`src/rtl/game_pkg.sv`:
```
// Shared types and constants for the game round controller.
// GAME_ROUND_LFSR_EN selects the LFSR target source in game_target_gen.
package game_pkg;

    typedef enum logic [2:0] {
        ST_IDLE,
        ST_LOAD,
        ST_PLAY,
        ST_WIN,
        ST_LOSE,
        ST_OVER
    } state_t;

    // Fibonacci LFSR, taps at bits 8,6,5,4 (1-based) => mask bits 7,5,4,3
    localparam logic [7:0] LFSR_SEED   = 8'h01;
    localparam logic [7:0] LFSR_TAPS   = 8'b1011_1000;
    localparam logic [7:0] TARGET_STEP = 8'd37;
    localparam logic [7:0] BCD_MAX     = 8'h99;

    function automatic logic [7:0] bcd_inc(input logic [7:0] v);
        logic [7:0] r;
        if (v == BCD_MAX)
            r = v;
        else if (v[3:0] == 4'd9)
            r = {v[7:4] + 4'd1, 4'd0};
        else
            r = {v[7:4], v[3:0] + 4'd1};
        return r;
    endfunction

endpackage

```
`src/rtl/game_target_gen.sv`:
```
// Holds the target register and produces its next value on load.
// GAME_ROUND_LFSR_EN defined: free-running LFSR; undefined: previous target + 37, 0 -> 1.
module game_target_gen
    import game_pkg::*;
(
    input  logic       clk,
    input  logic       rst,
    input  logic       load,
    output logic [7:0] target
);

    logic [7:0] target_q;
    logic [7:0] target_d;
    logic [7:0] next_target;

`ifdef GAME_ROUND_LFSR_EN
    logic [7:0] lfsr_q;
    logic [7:0] lfsr_d;

    always_comb begin
        lfsr_d      = {lfsr_q[6:0], ^(lfsr_q & LFSR_TAPS)};
        next_target = lfsr_q;
    end

    always_ff @(posedge clk or posedge rst) begin
        if (rst)
            lfsr_q <= LFSR_SEED;
        else
            lfsr_q <= lfsr_d;
    end
`else
    logic [7:0] stepped;

    always_comb begin
        stepped     = target_q + TARGET_STEP;
        next_target = (stepped == 8'h00) ? 8'h01 : stepped;
    end
`endif

    always_comb begin
        target_d = load ? next_target : target_q;
    end

    always_ff @(posedge clk or posedge rst) begin
        if (rst)
            target_q <= 8'h01;
        else
            target_q <= target_d;
    end

    assign target = target_q;

endmodule

```
`src/rtl/game_round_ctrl.sv`:
```
// Round sequencer for the number-matching game: target load, play, result hold, game over.
// Target source chosen by GAME_ROUND_LFSR_EN inside game_target_gen.
//
// state | meaning
// IDLE  | after reset, waiting for start
// LOAD  | one cycle: reload countdown timer, register next target
// PLAY  | timer running, waiting for submit or timeout
// WIN   | correct answer, indicator held HOLD_CYCLES
// LOSE  | wrong answer or timeout, indicator held HOLD_CYCLES
// OVER  | no lives left, waiting for start
module game_round_ctrl
    import game_pkg::*;
#(
    parameter int LIVES       = 3,
    parameter int HOLD_CYCLES = 100
) (
    input  logic       clk,
    input  logic       rst,
    input  logic       start,
    input  logic       submit,
    input  logic [7:0] answer,
    input  logic       time_out,
    output logic       timer_enable,
    output logic       timer_reconfig,
    output logic [7:0] target,
    output logic [3:0] score_ones,
    output logic [3:0] score_tens,
    output logic [2:0] lives_left,
    output logic       win,
    output logic       lose,
    output logic       game_over
);

    localparam int              HOLD_W     = $clog2(HOLD_CYCLES + 1);
    localparam logic [HOLD_W-1:0] HOLD_LOAD = HOLD_W'(HOLD_CYCLES - 1);
    localparam logic [2:0]      LIVES_INIT = 3'(LIVES);

    state_t              state_q, state_d;
    logic [HOLD_W-1:0]   hold_cnt_q, hold_cnt_d;
    logic [7:0]          score_q, score_d;
    logic [2:0]          lives_q, lives_d;
    logic                timer_enable_q, timer_enable_d;
    logic                timer_reconfig_q, timer_reconfig_d;
    logic                win_q, win_d;
    logic                lose_q, lose_d;
    logic                game_over_q, game_over_d;
    logic                target_load;

    always_comb begin
        state_d    = state_q;
        hold_cnt_d = hold_cnt_q;
        score_d    = score_q;
        lives_d    = lives_q;
        case (state_q)
            ST_IDLE: begin
                if (start)
                    state_d = ST_LOAD;
            end
            ST_LOAD: begin
                state_d = ST_PLAY;
            end
            ST_PLAY: begin
                // Timeout has priority over a submit arriving in the same cycle
                if (time_out || (submit && (answer != target))) begin
                    state_d    = ST_LOSE;
                    lives_d    = lives_q - 3'd1;
                    hold_cnt_d = HOLD_LOAD;
                end else if (submit) begin
                    state_d    = ST_WIN;
                    score_d    = bcd_inc(score_q);
                    hold_cnt_d = HOLD_LOAD;
                end
            end
            ST_WIN: begin
                if (hold_cnt_q == '0)
                    state_d = ST_LOAD;
                else
                    hold_cnt_d = hold_cnt_q - 1'b1;
            end
            ST_LOSE: begin
                if (hold_cnt_q == '0)
                    state_d = (lives_q == 3'd0) ? ST_OVER : ST_LOAD;
                else
                    hold_cnt_d = hold_cnt_q - 1'b1;
            end
            ST_OVER: begin
                if (start) begin
                    state_d = ST_LOAD;
                    score_d = 8'h00;
                    lives_d = LIVES_INIT;
                end
            end
            default: state_d = ST_IDLE;
        endcase

        // Outputs registered from the next state so they line up with state_q
        timer_enable_d   = (state_d == ST_PLAY);
        timer_reconfig_d = (state_d == ST_LOAD);
        win_d            = (state_d == ST_WIN);
        lose_d           = (state_d == ST_LOSE);
        game_over_d      = (state_d == ST_OVER);
        target_load      = (state_d == ST_LOAD);
    end

    always_ff @(posedge clk or posedge rst) begin
        if (rst) begin
            state_q          <= ST_IDLE;
            hold_cnt_q       <= '0;
            score_q          <= 8'h00;
            lives_q          <= LIVES_INIT;
            timer_enable_q   <= 1'b0;
            timer_reconfig_q <= 1'b0;
            win_q            <= 1'b0;
            lose_q           <= 1'b0;
            game_over_q      <= 1'b0;
        end else begin
            state_q          <= state_d;
            hold_cnt_q       <= hold_cnt_d;
            score_q          <= score_d;
            lives_q          <= lives_d;
            timer_enable_q   <= timer_enable_d;
            timer_reconfig_q <= timer_reconfig_d;
            win_q            <= win_d;
            lose_q           <= lose_d;
            game_over_q      <= game_over_d;
        end
    end

    game_target_gen u_target_gen (
        .clk    (clk),
        .rst    (rst),
        .load   (target_load),
        .target (target)
    );

    assign timer_enable   = timer_enable_q;
    assign timer_reconfig = timer_reconfig_q;
    assign score_ones     = score_q[3:0];
    assign score_tens     = score_q[7:4];
    assign lives_left     = lives_q;
    assign win            = win_q;
    assign lose           = lose_q;
    assign game_over      = game_over_q;

endmodule
```
`config.mk`:
```
export PLATFORM = ihp-sg13g2
export DESIGN_NAME = game_round_ctrl
export DESIGN_NICKNAME = d
export VERILOG_FILES = /design/src/rtl/game_pkg.sv /design/src/rtl/game_target_gen.sv /design/src/rtl/game_round_ctrl.sv
export SDC_FILE = /design/constraint.sdc
export NUM_CORES = 1
export LEC_CHECK = 0
export BUFFER_PORTS_ARGS = -buffer_cell sg13g2_buf_2
export CORE_UTILIZATION = 50
export DETAILED_ROUTE_END_ITERATION = 10
export MAX_ROUTING_LAYER = Metal4
export PLACE_DENSITY = 0.85
export SLEW_MARGIN = 20
export SYNTH_ARGS = -nofsm -noshare
export SYNTH_HDL_FRONTEND = slang
export SYNTH_SLANG_ARGS = --single-unit
```
`constraint.sdc`:
```
create_clock -name clk -period 2.4 [get_ports clk]
set_input_delay 0.48 -clock clk [delete_from_list [all_inputs] [get_ports clk]]
set_output_delay 0.48 -clock clk [all_outputs]
set_load 0.02 [all_outputs]
```
======== Word level (Yosys, flattened, before mapping) ========
Index checks and enable logic that the tools add are counted.
cells by class
  mux-type cells .......................... 21
  add/subtract/negate cells ............... 5
  reduce and logical (&&, ||, !) cells .... 14
  equality and inequality tests ........... 21
operator list
  kind                                                                    number
  8-bit 2-to-1 mux                                                        6
  3-bit 2-to-1 mux                                                        8
  7-bit 2-to-1 mux                                                        3
  8-bit case mux with 2 select lines                                      1
  3-bit case mux with 5 select lines                                      1
  2-bit inequality test (second input constant)                           7
  7-bit case mux with 2 select lines                                      1
  3-bit by 2-bit equality test with 1-bit output (second input constant)  4
  3-bit equality test (second input constant)                             4
  4-bit by 1-bit adder with 4-bit output (second input constant)          2
  8-bit by 6-bit adder with 8-bit output (second input constant)          1
  8-bit equality test (second input constant)                             1
  8-bit logical NOT                                                       1
  8-bit inequality test                                                   1
  7-bit logical NOT                                                       1
  7-bit by 1-bit subtractor with 7-bit output (second input constant)     1
  3-bit by 1-bit equality test with 1-bit output (second input constant)  2
  3-bit logical NOT                                                       2
  3-bit case mux with 2 select lines                                      1
  3-bit AND reduction                                                     2
  6-bit AND reduction                                                     1
  5-bit AND reduction                                                     1
  4-bit equality test (second input constant)                             1
  2-bit nonzero test                                                      2
  5 further kinds                                                         6
storage, ports and cells
  flip-flop bits (word level) ............. 34
  input bits .............................. 13
  logic and storage cells ................. 72
  output and inout bits ................... 24

======== Depth between registers and ports, before layout ========
Gate-level depths: netlist (run 1).
  word-level depth ........................ 6
  mapped depth ............................ 8
  mapped depth without buffers ............ 6

======== Modules after synthesis ========
Synthesis (run 1) repeated with hierarchy kept, for this count alone.
second synthesis, totals
  cells, all modules ...................... 218
  area, all modules ....................... 3474.5 um^2
by module, submodules not included
  module           area an instance (um^2)  instances  seq. area each (um^2)  cells an instance
  game_round_ctrl  2779.6                   1          1273.7                 181
  game_target_gen  694.9                    1          391.9                  37

======== Least setup slack after synthesis (run 1) ========
No wires, ideal clock.
  kind .................................... input-to-reg
  from .................................... in answer[0]
  to ...................................... reg u_target_gen.target_q[7] (netlist: u_target_gen.target[7])
  path slack .............................. 1.018 ns
  arrival ................................. 1.257 ns
  data required time ...................... 2.274 ns
  library setup time ...................... 0.126 ns
  path buffers ............................ 1
  cell stages on the path ................. 7
  cells stage by stage .................... xor2_1 -> and4_1 -> a21oi_1 -> or3_1 -> buf_4 -> nor3_2 -> xor2_1
between the ends
  word-level cells in the longest chain between the ends .. 6
RTL lines
  what                                            line                    source
  start: declaration                              game_round_ctrl.sv:21   input logic [7:0] answer,
  8-bit inequality test                           game_round_ctrl.sv:64   if (time_out || (submit && (answer != target))) begin
  1-bit logical AND                               game_round_ctrl.sv:64
  1-bit logical OR                                game_round_ctrl.sv:64
  3-bit 2-to-1 mux                                game_round_ctrl.sv:64
  3-bit case mux with 5 select lines              game_round_ctrl.sv:54   case (state_q)
  3-bit by 1-bit equality test with 1-bit output  game_round_ctrl.sv:102  target_load = (state_d == ST_LOAD);
  end signal: assignment                          game_target_gen.sv:48   target_q <= target_d;
  end: declaration                                game_target_gen.sv:12   logic [7:0] target_q;
No other way between the ends.
A chain may end at the register's enable or synchronous reset.

======== Worst setup path in the final report (run 1) ========
  from .................................... reg state_q[2]
  to ...................................... reg score_q[1]
between the ends
  word-level cells in the longest chain between the ends .. 3
  elaborated cells on any way between the ends .. 9
  those cells by class .................... eq/ne (6); mux (1); reduce/logical (2)
RTL lines
  what                                                                                   line                    source
  start: declaration                                                                     game_round_ctrl.sv:38   state_t state_q, state_d;
  start signal: assignment                                                               game_round_ctrl.sv:117  state_q <= state_d;
  3-bit by 2-bit equality test with 1-bit output or 3-bit equality test (tied branches)  game_round_ctrl.sv:54
  2-bit inequality test (no source line) or 2-bit nonzero test (tied branches)           --
  5-bit AND reduction (no source line)                                                   --
  end signal: assignment                                                                 game_round_ctrl.sv:119  score_q <= score_d;
  end: declaration                                                                       game_round_ctrl.sv:40   logic [7:0] score_q, score_d;
Several ways; a longest one is shown, not always the timed one.

==> metrics.yaml, run 1 <==
outcome: "complete, no violations"
synth_area_um2: 3440
required_ns: 2.49
critPathArrivalTime_ns: 1.61
die_area_um2: 13900
setup_violations: 0
cts_buffer_depth: 2
cts_setup_buffers: 0
tightest_slew_ns: 0.249
drv_fanout: 0
max_cap_violations: 0
final.setup.tns_ns: 0
grt_antenna_before_repair: 0
ys_seq_area_share_pct: 48.4
grt_first_pass_wirelength_um: 9680
whs_ns: 0.310
dp.cells: 253
dp_hpwl_um: 4630
grt_use_total_pct: 8.70
place_ws_ns: 0.753
drc: 0
gr-total-overflow: 0
cts_root_buffer: "buf_4"
power_frac_comb_pct: 35.6
crit_type: "flip-flop to flip-flop"
yosysWarningCount: 1
die_w_um: 118
finalWirelength_um: 5930
yosys_most_used_dff: "dfrbpq_1"
initial_utilization_pct: 52.5
num_io_pins: 37
cp_max_fo: 8
clk_latency_ns: 0.22
p_clk_share_pct: 11.6
fin_crit_ns: 1.52
cts_buffers: 9
postCtsHoldBufs: 0
drv_slew: 0
dpl_cell_area_um2: 3750
switching_share_pct: 32.4
grt_pass1_vias: 1623
finClkSkew_ns: 0.00323
clock_sinks: 34
p_int_uw: 1620
wl_per_cell_um: 22.1
taps: 0
htreeDepth: 3
final_nets: 277
grt_max_degree: 9
syn2layout_area_growth_pct: 13.7
cp-start-kind: "flip-flop"
p_leak_uw: 0.185
drive_gt1_share_pct: 18.7
finalWorstSetupSlack_ns: 0.882
end_kind: "flip-flop"
synthesis.nets: 227
core_um2: 6550
fill_cells: 357
rsz0062_at_grt: "no"
ys_seq_elements: 34
clk_pin_slew_ns: 0.04
hold_viol_final: 0
die_h_um: 118
drt_iter0_markers: 105
peakVddDrop_v: 0.0103
period_share_pct: 63.2
cts_tree: "built"
avgSynthCellArea_um2: 16.1
synth_cells: 214
num_vias: 1581
rows: 21
ys_types: 30
fin_area_um2: 3910
p_sw_uw: 778
avgViaCountPerCell: 5.90
instances_no_fill: 268
diodes: 0
gp_congestion: 0.661
slew_headroom_pct: 90.1
port_buffers: 36
fmaxAchievable_mhz: 659
cts_resized: 0
power_density_nw_per_um2: 613
drt_first_pass_iters: 4
p_seq_share_pct: 52.8
hold_class: "flip-flop to flip-flop"
ant_nets: 0
-- critical path: stages (launching register included) --
cell and delay, ns:
dfrbpq_1 0.26, nand3b_1 0.24, or2_1 0.21, o21ai_1 0.10
nand3_1 0.27, nand2b_2 0.19, o21ai_1 0.11
-- kinds of logic (layout without fill, tap and decap cells) --
group / Yosys count / after routing / synth area share (%)
flops: 34 / 34 / 48.4
mux: 2 / 2 / 1.05
compound gates: 43 / 43 / 12.4
simple gates: 94 / 94 / 25.7
xor+xnor: 17 / 17 / 7.17
buf+inv: 24 / 78 / 5.27
-- state kept, by name (all words and copies together) (netlist names) --
| register | flops |
|---|---|
| state_q | 3 |
| score_q | 8 |
| game_over | 1 |
| hold_cnt_q | 7 |
| lose | 1 |
| timer_reconfig | 1 |
| timer_enable | 1 |
| u_target_gen.target | 8 |
| lives_left | 3 |
| win | 1 |
-- cell usage after synthesis (7+ instances only) --
cell type   n  area, µm²
inv_1      18       98.0
a21o_1      9        114
nand3_1    10       90.7
nor2_1     19        138
xor2_1      7        102
nor3_1      8       72.6
a21oi_1     7       63.5
dfrbpq_1   34       1670
o21ai_1    24        218
xnor2_1    10        145
nand2_1    12       87.1
-- worst paths after layout --
path                               start  cells past startpoint  slack (ns)       endpoint
min                        lives_left[0]                      1        0.31  lives_left[0]
max                           state_q[2]                      6        0.88     score_q[1]
max in group asynchronous            rst                      4        1.30     state_q[1]
min reg2reg                lives_left[0]                      1        0.31  lives_left[0]
max reg2reg                   state_q[2]                      6        0.88     score_q[1]
min in group asynchronous            rst                      2        0.58     score_q[1]
-- per-stage QoR --
stage / total power (µW) / util [%]
6_report: 2400 / 59.7
2_1_floorplan: 1880 / -
5_1_grt: 2550 / 59.7
3_5_place_dp: 2130 / 57.2
3_3_place_gp: 2100 / 57.2
4_1_cts: 2420 / 59.7
-- cells in the final DEF (no fill, tap or decap), drive strengths merged, types with 7 or more instances in the layout --
cell type,synthesis,routed
buf,6,54
dfrbpq,34,34
inv,18,24
o21ai,24,24
nor2,19,19
nand2,12,12
xnor2,10,10
nand3,10,10
nor3,10,10
a21o,9,9
xor2,7,7
a21oi,7,7
nand2b,7,7
nor2b,7,7
-- layout make-up --
type	count	area [µm²]	share of cell area, %
sequential	34	1670	42.6
multi-input combinational	156	1590	40.8
timing repair buffer	45	392	10.0
clock buffer	9	131	3.34
inverter	18	98.0	2.50
clock inverter	6	32.7	0.834
-- metal layers --
metal / up-vias / track usage, % / routed length, µm
Metal4: 0 / 0.0342 / 126
Metal2: 700 / 15.5 / 3090
Metal1: 858 / - / -
Metal3: 23 / 10.1 / 2720
Metal5: - / - / 0
-- power by group through the flow --
stage | Clock [µW] | Combinational [µW] | Sequential [µW]
2_1_floorplan | 0 | 565 | 1320
3_3_place_gp | 0 | 833 | 1270
3_5_place_dp | 0 | 854 | 1280
4_1_cts | 286 | 860 | 1270
5_1_grt | 307 | 949 | 1300
6_report | 279 | 854 | 1270
Note: power is estimated with default switching activity, not from simulation.
==> run 2: changes to the inputs <==
--- a/config.mk
+++ b/config.mk
@@ -9,7 +9,7 @@
 export CORE_UTILIZATION = 50
 export DETAILED_ROUTE_END_ITERATION = 10
 export MAX_ROUTING_LAYER = Metal4
-export PLACE_DENSITY = 0.85
+export PLACE_DENSITY = 0.88
 export SLEW_MARGIN = 20
 export SYNTH_ARGS = -nofsm -noshare
 export SYNTH_HDL_FRONTEND = slang
==> constraint.sdc (replaced) <==
create_clock -name clk -period 1.3 [get_ports clk]
set_input_delay 0.26 -clock clk [delete_from_list [all_inputs] [get_ports clk]]
set_output_delay 0.26 -clock clk [all_outputs]
set_load 0.02 [all_outputs]
==> run 2 against run 1 <==
Fmax up 18%. Die area unchanged. Core utilization up 5.0 points. Cell area up 8.4%. Critical path type unchanged. Largest cell class unchanged.
==> metrics.yaml, run 2 (synthesized netlist as in run 1, its figures left out) <==
grt_antenna_before_repair: 0  # unchanged
cp_max_fo: 5  # was 8
worstHoldStart: "u_target_gen.target[7]"  # was lives_left[0]
finalWorstSetupSlack_ns: 0.0163  # was 0.882 ns
diodes: 0  # unchanged
fin_crit_ns: 1.28  # was 1.52 ns
cp-start-kind: "flip-flop"  # unchanged
clock_sinks: 34  # unchanged
p_int_uw: 3150  # was 1620 µW
postCtsHoldBufs: 0  # unchanged
peakVddDrop_v: 0.0140  # was 0.0103 V
fmaxAchievable_mhz: 779  # was 659 MHz
gr-total-overflow: 0  # unchanged
crit_type: "flip-flop to flip-flop"  # unchanged
avgViaCountPerCell: 5.85  # was 5.90
p_clk_share_pct: 11.1  # was 11.6%
die_area_um2: 13900  # unchanged
p_seq_share_pct: 49.4  # was 52.8%
grt_pass1_vias: 1749  # was 1623
syn2layout_area_growth_pct: 23.2  # was 13.7%
period_share_pct: 98.7  # was 63.2%
die_w_um: 118  # unchanged
outcome: "complete, no violations"  # unchanged
cp_slowest_cell: "dfrbpq_1"  # was nand3_1
critPathArrivalTime_ns: 1.39  # was 1.61 ns
fin_util_pct: 64.7  # was 59.7%
finClkSkew_ns: 0.00402  # was 0.00323 ns
end_kind: "flip-flop"  # unchanged
cpPeakStageDelay_ns: 0.21  # was 0.27 ns
r2r_setup_slack_ns: 0.02  # was 0.88 ns
wl_metal3_um: 2640  # was 2720 µm
power_density_nw_per_um2: 1100  # was 613 nW/µm²
r2r-start: "hold_cnt_q[4]"  # was state_q[2]
initial_utilization_pct: 52.5  # unchanged
p_leak_uw: 0.170  # was 0.185 µW
gp_congestion: 0.674  # was 0.661
path_buf_inv: 1  # was 0
drt_first_pass_iters: 4  # unchanged
r2r-end: "u_target_gen.target[7]"  # was score_q[1]
dp_hpwl_um: 4840  # was 4630 µm
drt_iter0_markers: 131  # was 105
cts_buffer_depth: 2  # unchanged
drv_slew: 0  # unchanged
ff_latch_area_um2: 1680  # was 1670 µm²
required_ns: 1.41  # was 2.49 ns
clk_latency_ns: 0.23  # was 0.22 ns
fill_cells: 329  # was 357
rows: 21  # unchanged
tightest_slew_ns: 0.202  # was 0.249 ns
crit_family: "simple AND/OR/NAND/NOR gates"  # unchanged
finalWirelength_um: 6310  # was 5930 µm
hold_class: "flip-flop to flip-flop"  # unchanged
slew_headroom_pct: 91.9  # was 90.1%
whs_ns: 0.303  # was 0.310 ns
power_frac_comb_pct: 39.4  # was 35.6%
wl_per_cell_um: 20.8  # was 22.1 µm
routed-wl-metal4_um: 287  # was 126 µm
num_vias: 1777  # was 1581
r2r_cells: 7  # was 6
switching_share_pct: 32.4  # about the same
drive_gt1_share_pct: 21.4  # was 18.7%
startpoint: "hold_cnt_q[4]"  # was state_q[2]
grt_use_total_pct: 9.08  # was 8.70%
final_nets: 313  # was 277
critPathCapture: "u_target_gen.target[7]"  # was score_q[1]
num_io_pins: 37  # unchanged
clk_pin_slew_ns: 0.04  # about the same
die_h_um: 118  # unchanged
drv_fanout: 0  # unchanged
grt_max_degree: 9  # unchanged
p_sw_uw: 1510  # was 778 µW
max_cap_violations: 0  # unchanged
core_um2: 6550  # unchanged
cts_tree: "built"  # unchanged
htreeDepth: 3  # unchanged
port_buffers: 36  # unchanged
ant_nets: 0  # unchanged
cts_root_buffer: "buf_4"  # unchanged
place_ws_ns: -0.0564  # was 0.753 ns
worstPathCellList: "nor3_1, and4_1, o21ai_1, or3_1, buf_1, nor3_2, xor2_1"  # was nand3b_1, or2_1, o21ai_1, nand3_1, nand2b_2, o21ai_1
grt_first_pass_wirelength_um: 10200  # was 9680 µm
cp_num_cells: 7  # was 6
setup_violations: 0  # unchanged
cts_buffers: 9  # unchanged
multiInputGateArea_um2: 1610  # was 1590 µm²
rsz0062_at_grt: "yes"  # was no
drc: 0  # unchanged
wl_metal2_um: 3380  # was 3090 µm
layout_commonest_cell: "buf_1"  # was buf_2
hold_viol_final: 0  # unchanged
taps: 0  # unchanged
layout_common_cells: "buf_1 (40), buf_2 (39), dfrbpq_1 (27), inv_1 (24), o21ai_1 (24)"  # was buf_2 (36), dfrbpq_1 (34), inv_1 (24), o21ai_1 (24), nor2_1 (19)
run 2: cell count changes in the layout (fill, tap and decap cells not counted):
cell	before	now
buf_8	0	2
nor2_1	19	18
buf_1	9	40
nor2_2	0	1
buf_2	36	39
or2_2	0	1
nor4_1	4	3
dfrbpq_1	34	27
nor4_2	1	2
or2_1	6	5
dfrbpq_2	0	7
run 2: through the flow:
stage / setup TNS, ns / cells / instance area (µm²) / total power [µW]
2_1_floorplan: 0 / 214 / 3440 / 3480
3_3_place_gp: -0.0193 / 281 / 3980 / 3980
3_5_place_dp: -0.320 / 281 / 3980 / 4050
4_1_cts: 0 / 297 / 4150 / 4590
5_1_grt: -0.562 / 304 / 4240 / 4960
6_report: 0 / 304 / 4240 / 4660
run 2: power groups by stage:
stage / clock network [µW] / logic (µW) / registers [µW]
final: 518 / 1840 / 2300
after global routing: 588 / 2020 / 2350
after CTS: 531 / 1770 / 2280
after detailed placement: 0 / 1750 / 2300
after global placement: 0 / 1690 / 2290
after floorplan: 0 / 1040 / 2440
run 2: cell type report:
type                       instances  share of cell area, %
sequential                        34                   39.6
clock buffer                       9                   3.08
inverter                          18                   2.31
multi-input combinational        156                   38.0
clock inverter                     6                  0.770
timing repair buffer              81                   16.3
run 2: worst min path at each step:
stage                                   endpoint  cells past startpoint  slack, ns
final                     u_target_gen.target[7]                      1       0.30
after global routing      u_target_gen.target[7]                      1       0.33
after global placement             hold_cnt_q[6]                      2       0.29
after CTS                          hold_cnt_q[6]                      2       0.31
after detailed placement           hold_cnt_q[6]                      2       0.30
after floorplan                    hold_cnt_q[5]                      1       0.27
run 2: what timing repair did:
item                       4_1_cts  5_1_grt
setup buffers                    1        7
setup endpoints to repair        4       20
gates resized for setup          0       12
pin swaps                        3       15
hold endpoints to repair         0        0
run 2: per-layer routing:
metal   track usage, %  share of wire (%)
Metal4               0                4.5
Metal5               -                  0
Metal3            9.28                 42
Metal2            17.9                 54
